[config.mk]
export PLATFORM = ihp-sg13g2
export DESIGN_NAME = uart_boot_loader
export DESIGN_NICKNAME = d
export VERILOG_FILES = /design/src/rtl/uart_boot_loader.sv
export SDC_FILE = /design/constraint.sdc
export NUM_CORES = 1
export LEC_CHECK = 0
export BUFFER_PORTS_ARGS = -buffer_cell sg13g2_buf_2
export CAP_MARGIN = 25
export CORE_MARGIN = 20
export CORE_UTILIZATION = 59
export CTS_CLUSTER_DIAMETER = 50
export DETAILED_ROUTE_END_ITERATION = 10
export GPL_TIMING_DRIVEN = 0
export PLACE_DENSITY = 0.83
export SLEW_MARGIN = 30
export SYNTH_ARGS = -nofsm -noshare
export SYNTH_HDL_FRONTEND = slang
export SYNTH_SLANG_ARGS = --single-unit
[constraint.sdc]
create_clock -name clk_i -period 4.3 [get_ports clk_i]
set_input_delay 0.86 -clock clk_i [delete_from_list [all_inputs] [get_ports clk_i]]
set_output_delay 0.86 -clock clk_i [all_outputs]
set_load 0.05 [all_outputs]
[src/rtl/uart_boot_loader.sv]
// UART boot loader: parses framed program-load packets from the UART receiver,
// writes payload words into instruction memory and answers with an ACK/NAK byte.
// Frame: SYNC, CNT_LO, CNT_HI, N x 4 bytes (little-endian), CSUM (XOR of all bytes after SYNC).
module uart_boot_loader #(
    parameter int unsigned       ADDR_W         = 32,
    parameter logic [ADDR_W-1:0] BASE_ADDR      = '0,
    parameter int unsigned       MAX_WORDS      = 1024,
    parameter int unsigned       TIMEOUT_CYCLES = 1_000_000,
    parameter logic [7:0]        SYNC_BYTE      = 8'hA5,
    parameter logic [7:0]        ACK_BYTE       = 8'h06,
    parameter logic [7:0]        NAK_BYTE       = 8'h15
) (
    input  logic              clk_i,
    input  logic              rst_i,
    input  logic [7:0]        rx_data_i,
    input  logic              rx_ready_i,
    input  logic              rx_error_i,
    output logic [7:0]        tx_data_o,
    output logic              tx_start_o,
    input  logic              tx_busy_i,
    output logic              mem_we_o,
    output logic [ADDR_W-1:0] mem_addr_o,
    output logic [31:0]       mem_wdata_o,
    output logic              busy_o,
    output logic              done_o,
    output logic              err_o
);

    typedef enum logic [2:0] {
        StIdle,
        StCntLo,
        StCntHi,
        StData,
        StCsum,
        StRespWait,
        StResp
    } state_e;

    // Timeout fires on the last idle cycle so the decision lands exactly TIMEOUT_CYCLES
    // cycles after the most recent byte.
    localparam logic [23:0] TimeoutLast = 24'(TIMEOUT_CYCLES - 1);
    localparam logic [16:0] MaxWords    = 17'(MAX_WORDS);

    state_e      state_q;
    logic [7:0]  cnt_lo_q;
    logic [7:0]  csum_q;
    logic [15:0] word_cnt_q;
    logic [15:0] word_idx_q;
    logic [1:0]  byte_idx_q;
    logic [23:0] asm_q;
    logic [23:0] timer_q;
    logic        ack_q;

    logic              in_frame;
    logic [15:0]       n_words;
    logic [ADDR_W-1:0] word_off;

    // Decode helpers for the frame-receiving states and the current write address.
    always_comb begin
        in_frame = (state_q == StCntLo) || (state_q == StCntHi) ||
                   (state_q == StData)  || (state_q == StCsum);
        n_words  = {rx_data_i, cnt_lo_q};
        word_off = ADDR_W'({word_idx_q, 2'b00});
    end

    assign busy_o = (state_q != StIdle);

    // Packet parser FSM with registered memory-write and response outputs.
    always_ff @(posedge clk_i or posedge rst_i) begin
        if (rst_i) begin
            state_q     <= StIdle;
            cnt_lo_q    <= '0;
            csum_q      <= '0;
            word_cnt_q  <= '0;
            word_idx_q  <= '0;
            byte_idx_q  <= '0;
            asm_q       <= '0;
            timer_q     <= '0;
            ack_q       <= 1'b0;
            tx_data_o   <= '0;
            tx_start_o  <= 1'b0;
            mem_we_o    <= 1'b0;
            mem_addr_o  <= '0;
            mem_wdata_o <= '0;
            done_o      <= 1'b0;
            err_o       <= 1'b0;
        end else begin
            mem_we_o   <= 1'b0;
            tx_start_o <= 1'b0;
            done_o     <= 1'b0;
            err_o      <= 1'b0;

            if (in_frame) begin
                timer_q <= rx_ready_i ? '0 : timer_q + 24'd1;
            end

            if (in_frame && rx_error_i) begin
                // Framing error beats a byte arriving in the same cycle.
                state_q <= StRespWait;
                ack_q   <= 1'b0;
            end else if (in_frame && !rx_ready_i && timer_q == TimeoutLast) begin
                state_q <= StRespWait;
                ack_q   <= 1'b0;
            end else begin
                unique case (state_q)
                    StIdle: begin
                        if (rx_ready_i && rx_data_i == SYNC_BYTE) begin
                            state_q    <= StCntLo;
                            csum_q     <= '0;
                            word_idx_q <= '0;
                            byte_idx_q <= '0;
                            timer_q    <= '0;
                        end
                    end
                    StCntLo: begin
                        if (rx_ready_i) begin
                            cnt_lo_q <= rx_data_i;
                            csum_q   <= csum_q ^ rx_data_i;
                            state_q  <= StCntHi;
                        end
                    end
                    StCntHi: begin
                        if (rx_ready_i) begin
                            csum_q     <= csum_q ^ rx_data_i;
                            word_cnt_q <= n_words;
                            if ({1'b0, n_words} > MaxWords) begin
                                state_q <= StRespWait;
                                ack_q   <= 1'b0;
                            end else if (n_words == 16'd0) begin
                                state_q <= StCsum;
                            end else begin
                                state_q <= StData;
                            end
                        end
                    end
                    StData: begin
                        if (rx_ready_i) begin
                            csum_q     <= csum_q ^ rx_data_i;
                            byte_idx_q <= byte_idx_q + 2'd1;
                            case (byte_idx_q)
                                2'd0: asm_q[7:0]   <= rx_data_i;
                                2'd1: asm_q[15:8]  <= rx_data_i;
                                2'd2: asm_q[23:16] <= rx_data_i;
                                default: begin
                                    mem_we_o    <= 1'b1;
                                    mem_addr_o  <= BASE_ADDR + word_off;
                                    mem_wdata_o <= {rx_data_i, asm_q};
                                    word_idx_q  <= word_idx_q + 16'd1;
                                    if (word_idx_q + 16'd1 == word_cnt_q) begin
                                        state_q <= StCsum;
                                    end
                                end
                            endcase
                        end
                    end
                    StCsum: begin
                        if (rx_ready_i) begin
                            ack_q   <= (rx_data_i == csum_q);
                            state_q <= StRespWait;
                        end
                    end
                    StRespWait: begin
                        if (!tx_busy_i) begin
                            state_q    <= StResp;
                            tx_start_o <= 1'b1;
                            tx_data_o  <= ack_q ? ACK_BYTE : NAK_BYTE;
                            done_o     <= ack_q;
                            err_o      <= !ack_q;
                        end
                    end
                    StResp: begin
                        state_q <= StIdle;
                    end
                    default: begin
                        state_q <= StIdle;
                    end
                endcase
            end
        end
    end

endmodule
; After elaboration in Yosys (flattened, before gate mapping)
; Index checks and enable logic that the tools add are counted.
[word_totals]
mem_count = 0
output_inout_bits = 77
word_cells = 134
latchBits = 0
register_bits = 162
romBits = 0
ramBits = 0
[op_classes]
bitwise = 5
eq_ne = 24
n_shift = 0
order_cmp = 1
reduce_logical = 30
n_mux = 53
add_sub_neg = 3
multipliers = 0
n_div = 0
[ops]
columns = cell, n
row1 = two-way mux 24 bit, 6
row2 = two-way mux 16 bit, 3
row3 = two-way mux 3 bit, 12
row4 = case mux 16 bit (2 select lines), 1
row5 = AND reduction 5 bit, 6
row6 = "adder 24 x 1 -> 24 bit, second input constant", 1
row7 = "equality test 24 x 20 -> 1 bit, second input constant", 1
row8 = two-way mux 1 bit, 22
row9 = "!= test 4 x 2 -> 1 bit, second input constant", 5
row10 = case mux 3 bit (6 select lines), 1
row11 = "adder 16 x 1 -> 16 bit, second input constant", 1
row12 = equality test 16 bit, 1
row13 = "greater-than comparator 16 x 11 -> 1 bit, second input constant", 1
row14 = zero test 16 bit, 1
row15 = two-way mux 8 bit, 2
row16 = case mux 8 bit (2 select lines), 1
row17 = AND reduction 4 bit, 4
row18 = equality test 8 bit, 1
row19 = "equality test 8 bit, second input constant", 1
row20 = "!= test 4 x 1 -> 1 bit, second input constant", 2
row21 = "!= test 4 bit, second input constant", 2
row22 = AND reduction 8 bit, 1
row23 = XOR 8 bit, 1
row24 = "equality test 3 x 2 -> 1 bit, second input constant", 2
row25 = 22 further kinds, 37

; Logic depth before layout (Yosys ltp)
; Gate-level depths: netlist of run 1.
[depth]
word_depth = 9
depth_mapped = 11
mapped_depth_nobuf = 8

; Worst setup path before layout of run 1
; OpenSTA, ideal clock, no wires.
[synth_path]
kind = input to register
startpoint = input rx_data_i[3]
endpoint = register word_idx_q[3]
arrival_time_ns = 1.903
required_time_ns = 4.181
slack_ns = 2.279
stages = 9
n_path_buf = 3
path_cell_list = buf_1 or3_1 nor3_1 nor2b_1 buf_8 a21oi_2 buf_8 a21o_1 a21o_1
[synth_via]
elab_chain_len = 4
[synth_rtl]
columns = element, line_no
row1 = "start, declared", 15  ; input logic [7:0] rx_data_i,
row2 = equality test 8 bit, 107  ; if (rx_ready_i && rx_data_i == SYNC_BYTE) begin
row3 = logical AND 1 bit, 107
row4 = != test 2 bit (no line), --
row5 = AND reduction 6 bit (no line), --
row6 = "end signal, assigned", 148  ; word_idx_q <= word_idx_q + 16'd1;
row7 = "end, declared", 48  ; logic [15:0] word_idx_q;
; Every way passes these cells.
; A chain may end at the register's enable or synchronous reset.

; Final worst setup path of run 1
[layout_path]
startpoint = input rx_data_i[1]
endpoint = register word_idx_q[3]
; The elaborated chain is that of the path after synthesis.

==> metrics.cfg, run 1 <==
[run_status]
outcome=complete, but fails checks
violations=max-fanout violations

[power]
finalPower_uw=5590
vdd_drop_max_uv=5590
p_leak_uw=0.546
p_per_area_mw_per_mm2=331

[setup_path]
start_kind=input pin
critPathRequiredTime_ns=4.55
critPathMaxFanout=8
worstSetupPathType=input pin to flip-flop
r2r_cells=9
arrival_ns=2.53
worstSetupEndpointType=flip-flop

[global_route]
grt_max_degree=17
grt_overflow=0
grtUsageTotal_pct=10.1
first_global_vias=6136
grt_pass1_wl_mm=44.4
antenna_found_initial=0

[sta]
fin_crit_sh_pct=52.9
min_period_ns=2.27
slew_headroom_pct=87.2
finalHoldViolCount=0
skew_ns=0.00719
setup_viol=0
fmax_ghz=0.440
tightest_slew_ns=0.321
slew_viol_final=0
rsz0062_at_grt=false
fanout_violations=1

[drt]
dr.pass1.iters=4
initialDrtViolationCount=391
drtAntennaViolNets=0
vias=6054
drc=0
avgViaCountPerCell=6.59
wl_mm=28.8
wire_per_inst_um=31.3

[clock_tree]
clock_latency_ns=0.37
ctsResizeCount=0
cts_tree=built
cts-root-buf=buf_8
clock_path_buffers=3
numCtsBuffers=49
clkTransAtPathRegs_ns=0.03
hold_buffers=0
cts_sinks=157
cts_setup_buffers=0
htree_num_levels=5

[synthesis]
synth_seq_cells=157
synth.distinct_cells=39
synthFlopType=dfrbpq_1
synth_cells=723
yosysSeqAreaShare_pct=54.1
synth.avg_cell_area_um2=19.7
syn_area_mm2=0.0142
ys.warnings.count=1

[floorplan]
die_h_um=195
io_pins=90
dieArea_mm2=0.0381
initial_utilization_pct=60.6
die_w_um=195
core_mm2=0.0234
num_rows=40
nWellTaps=0

[cells_and_area]
final_nets=930
synthToLayoutAreaGrowth_pct=18.8
design_area_mm2=0.0169
num_antenna_cells=0
drive_above_1_share_pct=17.2

[job]
maxCapViolations=0

[place]
numPortBuffers=64
dp_hpwl_mm=21.0
gp_congestion=0.571
placed_area_mm2=0.0154

[min_path]
hp-class=flip-flop to flip-flop
hold-path-cell-count=1

per-stage QoR:
step | utilization [%] | worst slack, ns | cells | hold WS [ns] | setup TNS (ns)
after floorplan | - | 0.559 | 742 | 0.254 | 0
after global placement | 63.7 | -0.316 | 806 | 0.271 | -45.34
after detailed placement | 65.6 | 1.66 | 866 | 0.274 | 0
after CTS | 72.1 | 2.05 | 918 | 0.284 | 0
after global routing | 72.1 | 1.94 | 918 | 0.302 | 0
final | 72.1 | 2.03 | 918 | 0.289 | 0
layer usage:
metal | track usage, % | wire length (µm) | part of all wire (%) | vias up
Metal5 | 0 | 4 | 0.014 | -
Metal4 | 0.533 | 1570 | 5.4 | 2
Metal3 | 15.0 | 12100 | 42 | 242
Metal2 | 26.3 | 15100 | 53 | 2820
Metal1 | - | - | - | 2990
area by class of cell:
class / instances / area [µm²]
Buffer: 74 / 862
Clock buffer: 49 / 1500
Clock inverter: 3 / 16.3
Fill cell: 983 / 6550
Inverter: 17 / 105
Multi-Input combinational cell: 474 / 5550
Sequential cell: 157 / 7690
Tie cell: 20 / 145
Timing Repair Buffer: 124 / 1020
Yosys cell counts (2+ instances only):
cell type	n	area share [%]
a21oi_1	21	1.3
nand2b_1	23	1.5
nand3b_1	7	0.63
nor4_1	9	0.69
a21o_1	21	1.9
nand3_1	23	1.5
nor3_1	21	1.3
mux2_1	94	12
nor4_2	4	0.61
nand2_2	2	0.15
xnor2_1	21	2.1
buf_1	42	2.1
or2_1	2	0.13
nand4_1	16	1.2
nand2_1	39	2.0
nor2_1	52	2.7
or3_1	4	0.36
and3_1	7	0.63
or4_1	2	0.20
and4_1	6	0.61
a21oi_2	2	0.20
buf_8	11	1.8
nor2b_1	9	0.57
buf_2	7	0.45
buf_4	13	1.3
and2_1	12	0.77
inv_1	16	0.61
o21ai_1	46	2.9
a22oi_1	4	0.31
xor2_1	21	2.1
a221oi_1	2	0.20
dfrbpq_1	157	54
where the power goes:
group	switching [µW]	internal (µW)
Sequential	201	2570
Clock	489	1100
Combinational	711	520
sequential cells by signal (all words and copies together) (netlist names), 2 cells and up:
register,flops
mem_addr_o,16
cnt_lo_q,8
word_idx_q,16
state_q,3
word_cnt_q,16
tx_data_o,3
timer_q,24
asm_q,24
csum_q,8
byte_idx_q,2
mem_wdata_o,32
layout by cell type, fill, tap and decap left out, types with 4 or more instances in the layout:
cell,instances
buf_1,102
a21o_1,21
nor2b_1,9
a22oi_1,4
nor4_2,4
nand3b_1,7
buf_8,44
xnor2_1,21
buf_4,13
nor2_1,52
dfrbpq_1,157
or3_1,4
and3_1,7
buf_16,17
o21ai_1,46
xor2_1,21
nand3_1,23
and2_1,12
a21oi_1,21
nor4_1,9
nand2b_1,23
and4_1,6
buf_2,71
tielo,20
mux2_1,94
inv_1,19
nand4_1,16
nand2_1,39
nor3_1,21
final timing paths:
check / startpoint / endpoint / slack [ns]
hold / removal: tx_data_o[2]$_DFFE_PP0P_ / tx_data_o[2]$_DFFE_PP0P_ / 0.29
hold reg to reg: tx_data_o[2]$_DFFE_PP0P_ / tx_data_o[2]$_DFFE_PP0P_ / 0.29
setup / recovery: rx_data_i[1] / word_idx_q[3]$_DFFE_PP0P_ / 2.03
setup reg to reg: timer_q[16]$_DFF_PP0_ / word_idx_q[10]$_DFFE_PP0P_ / 2.22
min in group asynchronous: rst_i / word_idx_q[4]$_DFFE_PP0P_ / 0.97
max in group asynchronous: rst_i / asm_q[8]$_DFFE_PP0P_ / 2.56
critical path: stages:
cell and delay [ns]:
buf_1 0.11, buf_1 0.21, inv_1 0.13, nand4_1 0.13, nor3_1 0.15, nor2b_1 0.17
buf_8 0.11, a21oi_2 0.10, buf_8 0.13, buf_1 0.16, a21o_1 0.14, a21o_1 0.11
kinds of logic (layout without fill, tap and decap cells):
logic type / after synthesis / after routing / synth area share, %
buf+inv: 91 / 267 / 6.80
other cells: 1 / 20 / 0.0511
flops: 157 / 157 / 54.1
mux: 94 / 94 / 12.0
simple gates: 241 / 241 / 15.8
compound gates: 97 / 97 / 6.97
xor+xnor: 42 / 42 / 4.29
No activity file was read; power rests on OpenSTA's default activity.
==> run 2: changes to the inputs <==
CORE_UTILIZATION = 53   (was 59)
PLACE_DENSITY = 0.78   (was 0.83)
clock period = 1.9 ns   (was 4.3 ns; I/O delays follow)
==> metrics.cfg, run 2 (same netlist as run 1, synthesis figures left out) <==
[run_status]
outcome=complete, but fails checks  ; unchanged
violations=max-fanout violations  ; unchanged

[place]
dpl_worst_slack_ns=-0.285  ; was 1.66 ns
numPortBuffers=64  ; unchanged
gp_congestion=0.533  ; was 0.571
dp_hpwl_mm=21.4  ; was 21.0 mm

[sta]
skew_ns=0.00485  ; was 0.00719 ns
setup_ws_ns=0.0793  ; was 2.03 ns
finalHoldViolCount=0  ; unchanged
fmax_ghz=0.549
tightest_slew_ns=0.299  ; was 0.321 ns
fanout_violations=1  ; unchanged
slew_headroom_pct=88.1  ; was 87.2%
slew_viol_final=0  ; unchanged
fin_setup_tns_ns=0  ; unchanged
min_period_ns=1.82
setup_viol=0  ; unchanged
fin_crit_sh_pct=95.8

[clock_tree]
cts-root-buf=buf_8  ; unchanged
numCtsBuffers=49  ; unchanged
clkTransAtPathRegs_ns=0.03  ; about the same
clock_path_buffers=3  ; unchanged
htree_num_levels=5  ; unchanged
cts_tree=built  ; unchanged
cts_sinks=157  ; unchanged
clock_latency_ns=0.37  ; about the same

[setup_path]
worstSetupEndpointType=flip-flop  ; unchanged
arrival_ns=2.07  ; was 2.53 ns
critPathRequiredTime_ns=2.15  ; was 4.55 ns
worstSetupPathType=flip-flop to flip-flop  ; was input pin to flip-flop
start_kind=flip-flop  ; was input pin
critPathMaxFanout=8  ; unchanged

[job]
maxCapViolations=0  ; unchanged

[cells_and_area]
fill_cells=1174  ; was 983
largest_reg_flops=32  ; unchanged
most-common-layout-cells=dfrbpq_1, buf_1, mux2_1  ; unchanged
num_antenna_cells=0  ; unchanged
synthToLayoutAreaGrowth_pct=20.0  ; was 18.8%
final_nets=948  ; was 930
largest_registers=mem_wdata_o (32), asm_q (24), timer_q (24)  ; unchanged
multi_input_area_mm2=0.00556  ; was 0.00555 mm²
register_area_mm2=0.00769  ; unchanged
postLayoutCoreUtil_pct=65.9  ; was 72.1%
mostFrequentLayoutCell=dfrbpq_1  ; unchanged
regMostFlops=mem_wdata_o  ; unchanged
drive_above_1_share_pct=18.6  ; was 17.2%

[drt]
dr.pass1.iters=4  ; unchanged
wire_per_inst_um=30.3  ; was 31.3 µm
dr_wl_metal4_mm=1.74  ; was 1.57 mm
initialDrtViolationCount=333  ; was 391
wl_mm=28.4  ; was 28.8 mm
drtAntennaViolNets=0  ; unchanged
wirelength_metal2_mm=14.6  ; was 15.1 mm
avgViaCountPerCell=6.44  ; was 6.59
vias=6025  ; was 6,054
route.metal3.wl_mm=12.0  ; was 12.1 mm
drc=0  ; unchanged

[floorplan]
nWellTaps=0  ; unchanged
core_mm2=0.0259  ; was 0.0234 mm²
die_h_um=204  ; was 195 µm
initial_utilization_pct=54.9  ; was 60.6%
io_pins=90  ; unchanged
die_w_um=204  ; was 195 µm
dieArea_mm2=0.0415  ; was 0.0381 mm²
num_rows=42  ; was 40

[global_route]
antenna_found_initial=0  ; unchanged
grt_overflow=0  ; unchanged
grt_max_degree=17  ; unchanged
grt_pass1_wl_mm=44.0  ; was 44.4 mm
grtUsageTotal_pct=9.16  ; was 10.1%
first_global_vias=6158  ; was 6,136

[power]
p_leak_uw=0.689  ; was 0.546 µW
vdd_drop_max_uv=18100  ; was 5590 µV
p_per_area_mw_per_mm2=744  ; was 331 mW/mm²

[min_path]
hp-class=input pin to flip-flop  ; was flip-flop to flip-flop

run 2: layout make-up:
cell class,instances,area share [%]
multi-input cells,474,32.6
clock inverters,3,0.0957
plain buffers,74,5.05
flip-flops and latches,157,45.1
inverters,17,0.649
repair buffers,142,6.88
clock buffers,49,8.81
tie cells,20,0.851
run 2: final timing paths:
path / from / end / slack (ns) / depth (start not counted)
setup / recovery: state_q[2]$_DFFE_PP0P_ / word_idx_q[7]$_DFFE_PP0P_ / 0.08 / 13
hold / removal: rx_data_i[3] / cnt_lo_q[3]$_DFFE_PP0P_ / 0.28 / 2
setup reg to reg: state_q[2]$_DFFE_PP0P_ / word_idx_q[7]$_DFFE_PP0P_ / 0.08 / 13
hold reg to reg: mem_addr_o[14]$_DFFE_PP0P_ / mem_addr_o[14]$_DFFE_PP0P_ / 0.28 / 2
max in group asynchronous: rst_i / asm_q[14]$_DFFE_PP0P_ / 0.52 / 7
min in group asynchronous: rst_i / mem_addr_o[9]$_DFFE_PP0P_ / 0.64 / 4
run 2: layer usage:
metal	global-route usage [%]	up-vias	share of wire [%]
Metal1	-	3020	-
Metal2	23.1	2768	52
Metal3	13.8	232	42
Metal4	0.847	5	6.1
Metal5	0	-	0.21
run 2: metrics by stage:
stage / std cells / hold WS [ns] / instance area, µm² / total power (µW)
2_1_floorplan: 742 / 0.254 / 14400 / 8230
3_3_place_gp: 806 / 0.271 / 14900 / 8810
3_5_place_dp: 866 / 0.275 / 15400 / 9030
4_1_cts: 923 / 0.269 / 16900 / 12700
5_1_grt: 936 / 0.259 / 17100 / 13200
6_report: 936 / 0.278 / 17100 / 12700
run 2: critical path, cell delays in order, from the launching register on:
cell      delay (ns)
dfrbpq_1        0.17
buf_2           0.08
buf_1           0.14
nor2b_1         0.15
nand2_2         0.14
or3_2           0.24
inv_1           0.08
nand2_2         0.07
buf_8           0.09
inv_8           0.04
buf_16          0.07
buf_1           0.17
a21o_1          0.16
a21o_1          0.10
run 2: where the power goes:
group | total, µW | switching, µW | internal (µW)
Clock | 3620 | 1120 | 2500
Combinational | 2820 | 1620 | 1200
Sequential | 6250 | 444 | 5810
run 2: timing repair:
item | in CTS | in global routing
hold buffers | 0 | 0
setup buffers | 5 | 13
gates resized for setup | 0 | 11
pin swaps | 4 | 6
endpoints found under the setup margin | 53 | 84
==> run 3: changes to the inputs <==
--- a/config.mk
+++ b/config.mk
@@ -9,4 +9,7 @@
 export CAP_MARGIN = 25
+export CELL_PAD_IN_SITES_DETAIL_PLACEMENT = 0
+export CELL_PAD_IN_SITES_GLOBAL_PLACEMENT = 2
+export CORE_ASPECT_RATIO = 1.25
 export CORE_MARGIN = 20
-export CORE_UTILIZATION = 53
+export CORE_UTILIZATION = 37
 export CTS_CLUSTER_DIAMETER = 50
@@ -14,3 +17,3 @@
 export GPL_TIMING_DRIVEN = 0
-export PLACE_DENSITY = 0.78
+export PLACE_DENSITY_LB_ADDON = 0.1
 export SLEW_MARGIN = 30
--- a/constraint.sdc
+++ b/constraint.sdc
@@ -3,2 +3,2 @@
 set_output_delay 0.38 -clock clk_i [all_outputs]
-set_load 0.05 [all_outputs]
+set_load 0.005 [all_outputs]
==> metrics.cfg, run 3 (same netlist as run 1, synthesis figures left out) <==
[run_status]
outcome=complete, but fails checks  ; unchanged
violations=max-fanout violations  ; unchanged

[power]
vdd_drop_max_uv=7530  ; was 18,100 µV
finalPower_uw=12100  ; was 12,700 µW
p_leak_uw=1.40  ; was 0.689 µW
p_per_area_mw_per_mm2=712  ; was 744 mW/mm²

[cells_and_area]
final_nets=943  ; was 948
synthToLayoutAreaGrowth_pct=20.0  ; about the same
regMostFlops=mem_wdata_o  ; unchanged
drive_above_1_share_pct=19.8  ; was 18.6%
largest_reg_flops=32  ; unchanged
final_cell_count_no_fill=931  ; was 936
largest_registers=mem_wdata_o (32), asm_q (24), timer_q (24)  ; unchanged
postLayoutCoreUtil_pct=45.3  ; was 65.9%
fill_cells=2188  ; was 1,174
mostFrequentLayoutCell=dfrbpq_1  ; unchanged
most-common-layout-cells=dfrbpq_1, buf_1, mux2_1  ; unchanged
num_antenna_cells=0  ; unchanged

[setup_path]
crit_family=simple AND/OR/NAND/NOR gates  ; was buffers and inverters
r2r_start=state_q[1]$_DFFE_PP0P_  ; was state_q[2]$_DFFE_PP0P_
cp.depth=12  ; was 13
worstSetupEndpointType=flip-flop  ; unchanged
cp_num_buf_inv=5  ; was 7
crit_slowest_cell=dfrbpq_1  ; was or3_2
reg2reg_to=timer_q[19]$_DFF_PP0_  ; was word_idx_q[7]$_DFFE_PP0P_
crit_start=state_q[1]$_DFFE_PP0P_  ; was state_q[2]$_DFFE_PP0P_
arrival_ns=2.00  ; was 2.07 ns
critPathRequiredTime_ns=2.14  ; was 2.15 ns
start_kind=flip-flop  ; unchanged
max_stage_delay_ns=0.21  ; was 0.24 ns
crit_end=timer_q[19]$_DFF_PP0_  ; was word_idx_q[7]$_DFFE_PP0P_
crit_chain=buf_8 > buf_2 > o21ai_1 > buf_2 > nand4_1 > buf_2 > nor4_2 > and4_1 > buf_2 > nand4_1 > xor2_1 > nor2_1  ; was buf_2 > buf_1 > nor2b_1 > nand2_2 > or3_2 > inv_1 > nand2_2 > buf_8 > inv_8 > buf_16 > buf_1 > a21o_1 > a21o_1
critPathMaxFanout=8  ; unchanged
worstSetupPathType=flip-flop to flip-flop  ; unchanged
r2r_setup_slack_ns=0.14  ; was 0.08 ns
crit_top_cell=buf_2
r2r_cells=12  ; was 13

[floorplan]
dieArea_mm2=0.0558  ; was 0.0415 mm²
nWellTaps=0  ; unchanged
num_rows=57  ; was 42
initial_utilization_pct=37.8  ; was 54.9%
core_mm2=0.0376  ; was 0.0259 mm²
die_h_um=259  ; was 204 µm
io_pins=90  ; unchanged
die_w_um=215  ; was 204 µm

[global_route]
antenna_found_initial=0  ; unchanged
first_global_vias=6242  ; was 6,158
grt_overflow=0  ; unchanged
grt_max_degree=17  ; unchanged
grt_pass1_wl_mm=46.8  ; was 44.0 mm
metal2_usage_pct=19.4  ; was 23.1%
busiest_layer=Metal2  ; unchanged
grt.metal3_usage_pct=11.2  ; was 13.8%
grtUsageTotal_pct=7.55  ; was 9.16%
use_metal4_pct=0.518  ; was 0.847%

[sta]
rsz0062_at_grt=false
finalHoldViolCount=0  ; unchanged
tightest_slew_ns=0.309  ; was 0.299 ns
setup_viol=0  ; unchanged
hold_ws_ns=0.281  ; was 0.278 ns
slew_viol_final=0  ; unchanged
fin_crit_sh_pct=92.4  ; was 95.8%
fmax_ghz=0.569  ; was 0.549 GHz
skew_ns=0.0182  ; was 0.00485 ns
fanout_violations=1  ; unchanged
slew_headroom_pct=87.7  ; was 88.1%
fin_setup_tns_ns=0  ; unchanged
min_period_ns=1.76  ; was 1.82 ns

[place]
numPortBuffers=64  ; unchanged
dp.cells=866  ; unchanged
gp_congestion=0.491  ; was 0.533
dp_hpwl_mm=23.3  ; was 21.4 mm

[drt]
vias=5818  ; was 6,025
initialDrtViolationCount=320  ; was 333
dr.pass1.iters=4  ; unchanged
avgViaCountPerCell=6.25  ; was 6.44
wire_per_inst_um=32.9  ; was 30.3 µm
wl_mm=30.6  ; was 28.4 mm
drtAntennaViolNets=0  ; unchanged
drc=0  ; unchanged

[clock_tree]
clock_latency_ns=0.38  ; was 0.37 ns
numCtsBuffers=49  ; unchanged
cts_sinks=157  ; unchanged
htree_num_levels=5  ; unchanged
clkTransAtPathRegs_ns=0.03  ; about the same
cts_tree=built  ; unchanged
clock_path_buffers=3  ; unchanged
cts-root-buf=buf_8  ; unchanged

[job]
maxCapViolations=0  ; unchanged

[min_path]
hp-class=flip-flop to flip-flop  ; was input pin to flip-flop

## run 3: cell count changes in the layout (fill, tap and decap cells not counted), sizes merged
cell	delta
buf	-5
## run 3: area by class of cell
| class | count | area [µm²] | share of cell area [%] |
|---|---|---|---|
| plain buffers | 74 | 862 | 5.05 |
| clock buffers | 49 | 1500 | 8.82 |
| inverters | 17 | 111 | 0.649 |
| repair buffers | 137 | 1160 | 6.83 |
| flip-flops and latches | 157 | 7690 | 45.1 |
| clock inverters | 3 | 16.3 | 0.0957 |
| multi-input cells | 474 | 5560 | 32.6 |
| tie cells | 20 | 145 | 0.851 |
## run 3: timing repair
action	4_1_cts	5_1_grt
gates resized for setup	6	15
pin swaps	4	7
setup buffers	6	7
hold buffers	0	0
endpoints found under the setup margin	56	62
## run 3: metal layers
layer | share of wire, % | routed length (µm)
Metal5 | 0 | 0
Metal4 | 3.2 | 991
Metal3 | 42 | 12800
Metal2 | 55 | 16800
## run 3: worst min-delay path: stages (launching register included)
cell,delay [ns]
dfrbpq_1,0.17
nand2_1,0.04
o21ai_1,0.04
## run 3: how the worst min path moves through the flow
stage	to	start	cells past startpoint	slack, ns
2_1_floorplan	err_o$_DFF_PP0_	ack_q$_DFFE_PP0P_	1	0.25
3_3_place_gp	mem_addr_o[10]$_DFFE_PP0P_	mem_addr_o[10]$_DFFE_PP0P_	2	0.27
3_5_place_dp	mem_addr_o[2]$_DFFE_PP0P_	mem_addr_o[2]$_DFFE_PP0P_	2	0.28
4_1_cts	asm_q[20]$_DFFE_PP0P_	rx_data_i[4]	2	0.27
5_1_grt	asm_q[17]$_DFFE_PP0P_	rx_data_i[1]	2	0.25
6_report	mem_addr_o[2]$_DFFE_PP0P_	mem_addr_o[2]$_DFFE_PP0P_	2	0.28
## run 3: power by group
part / internal, µW / switching (µW)
clock network: 2500 / 1130
logic: 1190 / 1080
registers: 5810 / 435
total: 9500 / 2640
## run 3: stage by stage
stage	instance area, µm²	setup WS, ns
floorplan	14400	0.361
global placement	14900	-0.157
detailed placement	15400	-0.501
CTS	17000	0.000280
global route	17100	0.00419
finish	17100	0.144
